--- src/rtl/esc_quad_drv.sv ---
// Four-channel ESC PWM driver: frame-synchronous, double-buffered speeds, arming sequencer.
// Optional build macro SLEW_LIMIT_EN limits per-frame speed change to MAX_STEP while ARMED.
module esc_quad_drv #(
    parameter int unsigned PERIOD_CYCLES = 1048576,
    parameter int unsigned MIN_PULSE     = 50000,
    parameter int unsigned ARM_FRAMES    = 50,
    parameter int unsigned MAX_STEP      = 64
) (
    input  logic        clk,
    input  logic        rst_n,
    input  logic [10:0] frnt_spd,
    input  logic [10:0] bck_spd,
    input  logic [10:0] lft_spd,
    input  logic [10:0] rght_spd,
    input  logic        spd_vld,
    input  logic        arm,
    output logic        frnt,
    output logic        bck,
    output logic        lft,
    output logic        rght,
    output logic        armed,
    output logic        upd_pend,
    output logic        frm
);

    localparam int unsigned CW = $clog2(PERIOD_CYCLES);
    localparam int unsigned AW = (ARM_FRAMES > 1) ? $clog2(ARM_FRAMES) : 1;

`ifdef SLEW_LIMIT_EN
    localparam bit SLEW = 1'b1;
`else
    localparam bit SLEW = 1'b0;
`endif

    // Without slew limiting the step covers the full 11-bit range, so active copies the target.
    localparam logic [10:0] STEP = (SLEW && MAX_STEP < 2047) ? 11'(MAX_STEP) : 11'd2047;

    typedef enum logic [1:0] {
        StDisarmed,
        StArming,
        StArmed
    } state_e;

    state_e            state_q, state_d;
    logic [AW-1:0]     arm_cnt_q, arm_cnt_d;
    logic [CW-1:0]     cnt_q, cnt_d;
    logic              boundary;
    logic [31:0]       cnt_nxt;

    logic [3:0][10:0]  spd_in;
    logic [3:0][10:0]  tgt;
    logic [3:0][10:0]  pend_q, pend_d;
    logic [3:0][10:0]  act_q, act_d;
    logic              upd_pend_q, upd_pend_d;
    logic [3:0][16:0]  pw;
    logic [3:0]        pwm_q, pwm_d;

    function automatic logic [10:0] step_toward(input logic [10:0] cur, input logic [10:0] dst);
        if (dst > cur) begin
            return ((dst - cur) > STEP) ? cur + STEP : dst;
        end
        return ((cur - dst) > STEP) ? cur - STEP : dst;
    endfunction

    assign spd_in   = {rght_spd, lft_spd, bck_spd, frnt_spd};
    assign boundary = (cnt_q == CW'(PERIOD_CYCLES - 1));
    assign cnt_nxt  = 32'(cnt_q) + 32'd1;

    always_comb begin
        cnt_d = boundary ? '0 : cnt_q + 1'b1;
    end

    // Arming sequencer; every transition waits for a frame boundary.
    always_comb begin
        state_d   = state_q;
        arm_cnt_d = arm_cnt_q;
        if (boundary) begin
            case (state_q)
                StDisarmed: begin
                    if (arm) begin
                        state_d   = StArming;
                        arm_cnt_d = '0;
                    end
                end
                StArming: begin
                    if (!arm) begin
                        state_d = StDisarmed;
                    end else if (arm_cnt_q == AW'(ARM_FRAMES - 1)) begin
                        state_d = StArmed;
                    end else begin
                        arm_cnt_d = arm_cnt_q + 1'b1;
                    end
                end
                StArmed: begin
                    if (!arm) begin
                        state_d = StDisarmed;
                    end
                end
                default: state_d = StDisarmed;
            endcase
        end
    end

    // A strobe landing on the boundary cycle bypasses pending and feeds active directly.
    always_comb begin
        pend_d     = pend_q;
        act_d      = act_q;
        upd_pend_d = upd_pend_q;
        tgt        = spd_vld ? spd_in : pend_q;
        if (spd_vld) begin
            pend_d     = spd_in;
            upd_pend_d = 1'b1;
        end
        if (boundary) begin
            if (state_d == StDisarmed) begin
                act_d = '0;
            end else if (state_d == StArmed) begin
                for (int ch = 0; ch < 4; ch++) begin
                    act_d[ch] = step_toward(act_q[ch], tgt[ch]);
                end
                upd_pend_d = (act_d != tgt);
            end
        end
    end

    always_comb begin
        pw    = '0;
        pwm_d = pwm_q;
        for (int ch = 0; ch < 4; ch++) begin
            if (state_q == StArming) begin
                pw[ch] = 17'(MIN_PULSE);
            end else begin
                pw[ch] = 17'(MIN_PULSE) + 17'(act_q[ch]) * 17'd3;
            end
            if (boundary) begin
                pwm_d[ch] = (state_d != StDisarmed);
            end else if (cnt_nxt == 32'(pw[ch])) begin
                pwm_d[ch] = 1'b0;
            end
        end
    end

    always_ff @(posedge clk or negedge rst_n) begin
        if (!rst_n) begin
            state_q    <= StDisarmed;
            arm_cnt_q  <= '0;
            cnt_q      <= '0;
            pend_q     <= '0;
            act_q      <= '0;
            upd_pend_q <= 1'b0;
            pwm_q      <= '0;
        end else begin
            state_q    <= state_d;
            arm_cnt_q  <= arm_cnt_d;
            cnt_q      <= cnt_d;
            pend_q     <= pend_d;
            act_q      <= act_d;
            upd_pend_q <= upd_pend_d;
            pwm_q      <= pwm_d;
        end
    end

    assign frnt     = pwm_q[0];
    assign bck      = pwm_q[1];
    assign lft      = pwm_q[2];
    assign rght     = pwm_q[3];
    assign armed    = (state_q == StArmed);
    assign upd_pend = upd_pend_q;
    assign frm      = (cnt_q == '0);

endmodule

--- config.mk ---
export PLATFORM = asap7
export DESIGN_NAME = esc_quad_drv
export DESIGN_NICKNAME = d
export VERILOG_FILES = /design/src/rtl/esc_quad_drv.sv
export SDC_FILE = /design/constraint.sdc
export NUM_CORES = 1
export LEC_CHECK = 0
export ABC_CLOCK_PERIOD_IN_PS = 350
export BUFFER_PORTS_ARGS = -buffer_cell BUFx3_ASAP7_75t_R
export CAP_MARGIN = 20
export CORE_MARGIN = 0.5
export CORE_UTILIZATION = 56
export CORNER = BC
export DETAILED_ROUTE_END_ITERATION = 10
export HOLD_SLACK_MARGIN = 2.0
export PLACE_DENSITY = 0.84
export SETUP_SLACK_MARGIN = 5.0
export SLEW_MARGIN = 20
export SYNTH_ARGS = -nofsm -noshare
export SYNTH_HDL_FRONTEND = slang
export SYNTH_SLANG_ARGS = --single-unit
export TNS_END_PERCENT = 100
--- constraint.sdc ---
# times in ps, capacitances in fF
create_clock -name clk -period 350 [get_ports clk]
set_clock_uncertainty 5 [all_clocks]
set_input_delay 52.5 -clock clk [delete_from_list [all_inputs] [get_ports clk]]
set_output_delay 52.5 -clock clk [all_outputs]
set_load 0.5 [all_outputs]
* Word level (Yosys, flattened, before mapping)
Index checks and enable logic that the tools add are counted. W data, S select, Z words.
Word-level totals: register bits 121, input bits 48, output and inout bits 7, logic and storage cells 122
Operators by class: add/sub/neg operators 7, $mul 4, $lt $le $gt $ge 4, equality and inequality tests 13, mux-type cells 66, reductions and logical operators 12
Operator list (number):
- $mux W11 | 20
- $mux W44 | 3
- $eq A21 B17 Y1 | 4
- $add A16 B13 Y17 const A | 4
- $mux W17 | 4
- $mul A11 B2 Y13 const B | 4
- $gt A11 B11 Y1 | 4
- $ne A44 B44 Y1 | 1
- $mux W1 | 28
- $add A20 B1 Y21 const B | 1
- $add A20 B1 Y20 const B | 1
- $eq A20 B20 Y1 const B | 1
- $logic_not A20 Y1 | 1
- $mux W20 | 1
- $mux W6 | 3
- $reduce_bool A2 Y1 | 7
- $pmux W6 S2 | 1
- $mux W2 | 5
- $add A6 B1 Y6 const B | 1
- $eq A6 B6 Y1 const B | 1
- $ne A2 B2 Y1 const B | 3
- $pmux W2 S3 | 1
- $reduce_and A5 Y1 | 1
- $eq A2 B2 Y1 const B | 2
- other kinds (3) | 4

* Logic depth before layout (Yosys ltp)
Gate-level depths: netlist of the first run.
word-level depth 17, depth in mapped cells 15, gate-level depth less buffers 14

* Least setup slack after synthesis of the first run
OpenSTA, ideal clock, no wires.
path kind register to register, from register act_q[15] (netlist name), to register pwm_q[1], library setup time 5.2 ps, arrival 373.0 ps, required time 339.8 ps, slack -33.2 ps, cell stages (with the launch flop) 15, buffers on the path 1, period minus slack after synthesis 383.2 ps, cell sequence DFFASRHQNx1 > BUFx2 > AND2x2 > AOI22x1 > OA21x2 > FAx1 > MAJx2 > AOI221x1 > NAND3x1 > AND5x1 > AO21x1 > XNOR2x2 > OR4x1 > OA21x2 > OR2x2
Between the ends: word-level cells in the longest chain between the ends 5
Ends and longest elaborated chain:
- start, declared | RTL line 53 | logic [3:0][10:0] act_q, act_d;
- start signal, assigned | RTL line 157 | act_q <= act_d;
- $mul A11 B2 Y13 | RTL line 133 | pw[ch] = 17'(MIN_PULSE) + 17'(act_q[ch]) * 17'd3;
- $add A16 B13 Y17 | RTL line 133
- $mux W17 | RTL line 130 | if (state_q == StArming) begin
- $eq A21 B17 Y1 | RTL line 137 | end else if (cnt_nxt == 32'(pw[ch])) begin
- $reduce_bool A2 Y1 (no source line)
- end signal, assigned | RTL line 159 | pwm_q <= pwm_d;
- end, declared | RTL line 56 | logic [3:0] pwm_q, pwm_d;
No other way between the ends. A chain may end at the register's enable or synchronous reset.

* Final worst setup path of the first run
Same ends and word-level chain as after synthesis.

==> impl_metrics.yaml, run 1 <==
outcome:
  outcome: "finished with violations"
  violations: "setup timing"
run:
  cap_violations: 0
clocking:
  post_cts_resized: 0
  root_buffer: "BUFx4"
  htreeDepth: 4
  clock_path_buffers: 2
  cts_tree: "built"
  numCtsBuffers: 17
  cts.sinks: 121
  clk_pin_slew_worst_paths_ps: 13
  insertion_delay_ps: 62
grt:
  overflow: 0
  grt_pass1_vias: 8668
  grt_max_degree: 122
  grt_use_total: 0.1151
  grt_pass1_wl_mm: 4.043
setup_path:
  worstSetupStartpoint: "act_q[15]"
  rrSetupSlack_ps: -7
  critical_path.max_fanout: 4
  crit_path_max_incr_delay_ps: 52
  crit_path_start_kind: "register"
  cp_slowest_cell: "DFFASRHQNx1"
  timing.rr.end: "pwm_q[1]"
  worst-endpoint-arrival_ps: 408
  end_kind: "register"
  cp.required_ps: 400
  endpoint: "pwm_q[1]"
  crit_chain: "BUFx3, OR3x1, OA21x2, FAx1, OA211x2, AOI221x1, BUFx3, XNOR2x2, AND2x2, XNOR2x2, OR4x1, OR4x1, OA21x2, OR2x2"
  crit-reg2reg-launch: "act_q[15]"
  ff2ff_path_depth: 14
  worstSetupPathType: "register to register"
finish:
  finalNonFillerCells: 1306
  regArea_um2: 45.87
  area_growth_syn_to_layout_pct: 15.68
  fill_cells: 1095
  final_core_util: 0.6607
  antenna_cells: 0
  finalInstanceArea_um2: 152.7
  multiInputGateArea_um2: 76.11
  drive_above_1_share: 0.3417
  finalNetCount: 1230
sta:
  finalCriticalPeriod_ps: 357.3
  finalSetupViolCount: 1
  fin_crit_sh: 1.021
  slew_violations: 0
  setup_slack_ps: -7.322
  relSlewSlack: 0.3377
  tightest_slew_ps: 211.9
  clock.fmax_ghz: 2.799
  setup-tns-final_ps: -7.322
  grt_setup_unrepaired: "true"
  hold_viol: 0
routing:
  wl_m3_mm: 1.322
  drt_pre_antenna_iters: 4
  drc: 0
  drt_iter0_drc: 343
  routed_via_density: 7.319
  wl_m4_um: 222
  num_vias: 9559
  drt-total-wl_mm: 2.501
  ant_nets: 0
  top_layer_used: "M5"
  wl_m2_um: 906
  routedWlPerCell_um: 1.915
synthesis:
  yosys_warnings: 1
  netlist_area_um2: 132.0
  yosysSeqAreaShare: 0.3475
  syn_inst: 975
  synthArstFlopShare: 1.000
  synth_top_area_frac: 0.3475
  yosys-top-cells-area: "DFFASRHQNx1 (35%), XNOR2x2 (11%), AO21x1 (4.8%)"
  synth_top_flop_cell: "DFFASRHQNx1"
  synth_area_per_cell_um2: 0.1354
  yosysUniqueCellTypes: 39
  synth_top_area_cell: "DFFASRHQNx1"
  synth-seq-cells: 121
power:
  cell_internal_pwr_mw: 0.8135
  p_sw_frac: 0.2745
  peakVddDrop_uv: 3127
  seq_power_share: 0.389
  p_clk_frac: 0.528
  p_switching_mw: 0.3078
  combPwrFrac: 0.083
  p_per_area_nw_per_um2: 7345
  p_leak_nw: 103.4
placement:
  gp_congestion: 0.5710
  post-place-cells: 1251
  numPortBuffers: 54
  dp_hpwl_mm: 1.793
  dpl_worst_slack_ps: 4.180
  dpl-instance-area_um2: 145.7
floorplanning:
  start_util: 0.5712
  ios: 55
  fp.dieW_um: 16.35
  fp-row-count: 56
  die_area_um2: 267.4
  die_y_um: 16.35
  core_um2: 231.1
hold_path:
  hold_class: "input pin to async pin"
-- cells by family (layout without fill, tap and decap cells) --
family,after synthesis,in the layout,share of synthesized area
AO/OA/AOI/OAI,244,244,0.2174
XOR/XNOR,101,101,0.1227
AND/OR/NAND/NOR,328,328,0.2327
other,1,121,0.0003314
adder cells (fa/ha/maj),2,2,0.002541
flip-flops,121,121,0.3475
buffers and inverters,178,277,0.07678
-- how the worst min path moves through the flow --
stage | cells after the start | slack [ps] | startpoint | end
after global routing | 4 | 6 | rght_spd[3] | pend_q[36]
after detailed placement | 2 | 40 | pend_q[22] | pend_q[22]
after global placement | 2 | 40 | pend_q[12] | pend_q[12]
after floorplan | 0 | 24 | cnt_q[0] | cnt_q[0]
after CTS | 4 | 6 | lft_spd[9] | pend_q[31]
final | 2 | 4 | rst_n | pend_q[21]
-- synthesized netlist by cell type, types with 16 or more instances --
cell and count:
OAI21x1 32, OR2x2 16, NOR2x1 65, OR4x1 29, XNOR2x2 87, AND3x1 43, NAND2x1 33, DFFASRHQNx1 121
OAI22x1 35, AO21x1 73, INVx1 106, BUFx2 62, OR3x1 48, OA21x2 33, AND2x2 53, OA211x2 18
-- critical path, delay by kind of cell, from the launching register on --
kind | cells | cell delay (ps)
compound gates | 4 | 74
xor+xnor | 2 | 45
fa+ha+maj | 1 | 32
buf+inv | 2 | 41
flops | 1 | 52
simple gates | 5 | 101
-- cells in the final DEF, fill, tap and decap left out, types with 3 or more instances in the layout --
cell type      n
AND2x2        52
AND3x1        43
AND4x1        13
AND5x1         6
AO211x2        4
AO21x1        73
AO221x1        6
AO22x1         3
AO32x1        12
AOI211x1       6
AOI21x1       10
AOI22x1        4
BUFx10        16
BUFx12         3
BUFx2         15
BUFx3        117
BUFx6f         7
DFFASRHQNx1  121
INVx1        105
INVx3          4
INVx4          3
INVx5          5
NAND2x1       32
NAND3x1       14
NOR2x1        64
OA211x2       18
OA21x2        33
OAI21x1       32
OAI22x1       35
OR2x2         16
OR3x1         48
OR4x1         29
OR5x1          6
TIEHIx1      121
XNOR2x2       87
XOR2x2        14
-- timing repair --
item	in CTS	in global routing
hold buffers	15	0
endpoints found under the setup margin	1	2
setup buffers	1	7
pin swaps	0	8
endpoints found under the hold margin	15	0
-- per-layer routing --
layer / track usage / vias to the layer above
M1: - / 3634
M2: 0.2694 / 5268
M3: 0.2452 / 592
M4: 0.02262 / 65
M5: 0.02371 / 0
M6: 0 / 0
M7: 0 / -
-- registers in the layout, indices dropped and copies added (netlist names) --
name / flops
arm_cnt_q: 6
pend_q: 44
pwm_q: 4
cnt_q: 20
state_q: 2
upd_pend: 1
act_q: 44
-- cell type report --
class / instances / share of cell area
clock buffers: 20 / 0.02665
well taps: 112 / 0.02139
flip-flops and latches: 121 / 0.3004
multi-input cells: 675 / 0.4985
clock inverters: 12 / 0.006972
tie cells: 121 / 0.03467
repair buffers: 139 / 0.08089
inverters: 106 / 0.03047
-- power by group through the flow --
stage | registers (mW) | logic [mW] | clock network, mW
final | 0.436 | 0.0928 | 0.592
after global routing | 0.436 | 0.0980 | 0.612
after CTS | 0.436 | 0.0923 | 0.595
after detailed placement | 0.445 | 0.0884 | 0
after global placement | 0.444 | 0.0875 | 0
after floorplan | 0.443 | 0.0570 | 0
-- per-stage QoR --
step	hold WS (ps)	total power [mW]
after floorplan	23.80	0.5003
after global placement	40.13	0.5319
after detailed placement	40.06	0.5332
after CTS	5.533	1.123
after global routing	5.952	1.146
final	3.971	1.121
(Power assumes the default switching activity.)
==> run 2, diff against run 1 <==
- CORE_ASPECT_RATIO: unset -> 1.2
- MAX_ROUTING_LAYER: unset -> M5
==> impl_metrics.yaml, run 2 (synthesis gave the netlist of run 1 again) <==
outcome:
  outcome: "finished clean"
routing:
  num_vias: 9378
  drt-total-wl_mm: 2.468
  drt_pre_antenna_iters: 4
  ant_nets: 0
  drc: 0
  wl_m2_um: 871
  drt_iter0_drc: 245
  routedWlPerCell_um: 1.873
  wl_m3_mm: 1.345
  routed_via_density: 7.115
  wl_m4_um: 195
setup_path:
  crit-reg2reg-launch: "act_q[15]"
  crit_buf_inv: 2
  cp_slowest_cell: "DFFASRHQNx1"
  cp.required_ps: 402
  crit_chain: "BUFx3, XNOR2x2, FAx1, OA211x2, AOI221x1, BUFx6f, XNOR2x2, AND2x2, XNOR2x2, OR4x1, OR4x1, OA21x2, OR2x2"
  worst-endpoint-arrival_ps: 397
  cp_num_cells: 13
  timing.rr.end: "pwm_q[1]"
  critical_path.max_fanout: 5
  crit_path_start_kind: "register"
  worstSetupPathType: "register to register"
  cpMostUsedCell: "XNOR2x2"
  rrSetupSlack_ps: 5
  worstSetupStartpoint: "act_q[15]"
  ff2ff_path_depth: 13
  endpoint: "pwm_q[1]"
  crit_path_max_incr_delay_ps: 54
  critPathTopFamily: "simple AND/OR/NAND/NOR gates"
  end_kind: "register"
clocking:
  cts_tree: "built"
  insertion_delay_ps: 63
  root_buffer: "BUFx4"
  clock_path_buffers: 2
  htreeDepth: 4
  cts.sinks: 121
  clk_pin_slew_worst_paths_ps: 12
  numCtsBuffers: 17
power:
  p_per_area_nw_per_um2: 7309
  peakVddDrop_uv: 3802
  p_leak_nw: 102.9
sta:
  grt_setup_unrepaired: "true"
  slew_violations: 0
  hold_viol: 0
  setup-tns-final_ps: 0
  finalCriticalPeriod_ps: 344.9
  tightest_slew_ps: 125.5
  hold_ws_ps: 1.893
  relSlewSlack: 0.6079
  clock.fmax_ghz: 2.899
  setup_slack_ps: 5.072
  fin_crit_sh: 0.9855
  finalSetupViolCount: 0
placement:
  dpl-instance-area_um2: 146.1
  dpl_worst_slack_ps: 1.535
  numPortBuffers: 54
  dp_hpwl_mm: 1.853
  gp_congestion: 0.5927
  post-place-cells: 1265
finish:
  fill_cells: 1178
  top_regs: "act_q: 44 flops, pend_q: 44 flops, cnt_q: 20 flops"
  final_cell_mix: "DFFASRHQNx1 (121), TIEHIx1 (121), BUFx3 (118)"
  finalInstanceArea_um2: 153.0
  finalNetCount: 1230
  drive_above_1_share: 0.3434
  antenna_cells: 0
  area_growth_syn_to_layout_pct: 15.91
  finalNonFillerCells: 1318
grt:
  grt_max_degree: 53
  grt_use_total: 0.1483
  overflow: 0
  grt_pass1_wl_mm: 3.990
  grt_pass1_vias: 8522
  globalRoute.busiestLayer: "M2"
  use_m2: 0.2580
  use_m4: 0.01811
  m3_usage: 0.2459
floorplanning:
  die_y_um: 17.82
  core_um2: 233.2
  fp-row-count: 62
  die_area_um2: 267.5
  fp.dieW_um: 15.01
  ios: 55
  start_util: 0.5659
run:
  cap_violations: 0
hold_path:
  hold_class: "input pin to async pin"
-- run 2: what timing repair did --
action	4_1_cts	5_1_grt
setup buffers	5	0
pin swaps	6	4
endpoints found under the setup margin	1	2
hold buffers	16	0
gates resized for setup	0	2
endpoints found under the hold margin	50	0
cloned	0	0
-- run 2: stage by stage --
| step | power [mW] | util |
|---|---|---|
| finish | 1.118 | 0.6559 |
| global route | 1.144 | 0.6559 |
| CTS | 1.121 | 0.6553 |
| detailed placement | 0.5334 | 0.6264 |
| global placement | 0.5324 | 0.6264 |
| floorplan | 0.5003 | - |
-- run 2: where the power goes --
| part | switching [mW] | total, mW | internal [mW] |
|---|---|---|---|
| registers | 0.00605 | 0.435 | 0.429 |
| logic | 0.0574 | 0.0939 | 0.0365 |
| clock network | 0.247 | 0.589 | 0.342 |
| total | 0.311 | 1.12 | 0.807 |
-- run 2: cell type report --
cell class              instances  area (um^2)  share of cell area
clock buffers                  20        4.010             0.02621
clock inverters                12        1.064            0.006958
inverters                     106        4.651             0.03040
multi-input cells             675        76.25              0.4985
flip-flops and latches        121        45.87              0.2998
well taps                     124        3.616             0.02364
tie cells                     121        5.293             0.03460
repair buffers                139        12.22             0.07987
-- run 2: worst reg2reg max path, stage by stage, from the launching register on --
cell and delay [ps]:
DFFASRHQNx1 54, BUFx3 20, XNOR2x2 27, FAx1 29, OA211x2 29, AOI221x1 15, BUFx6f 21, XNOR2x2 21
AND2x2 15, XNOR2x2 24, OR4x1 24, OR4x1 23, OA21x2 17, OR2x2 16
-- run 2: worst min-delay path by stage --
stage / from / endpoint / slack [ps]
2_1_floorplan: cnt_q[0] / cnt_q[0] / 24
3_3_place_gp: act_q[13] / act_q[13] / 38
3_5_place_dp: act_q[13] / act_q[13] / 38
4_1_cts: bck_spd[6] / pend_q[17] / 2
5_1_grt: rst_n / pend_q[30] / 2
6_report: rst_n / pend_q[30] / 2
-- run 2: per-layer routing --
metal / share of wire / up-vias
M7: 0 / -
M6: 0 / 0
M5: 0.023 / 0
M4: 0.079 / 56
M3: 0.54 / 472
M2: 0.35 / 5217
M1: - / 3633
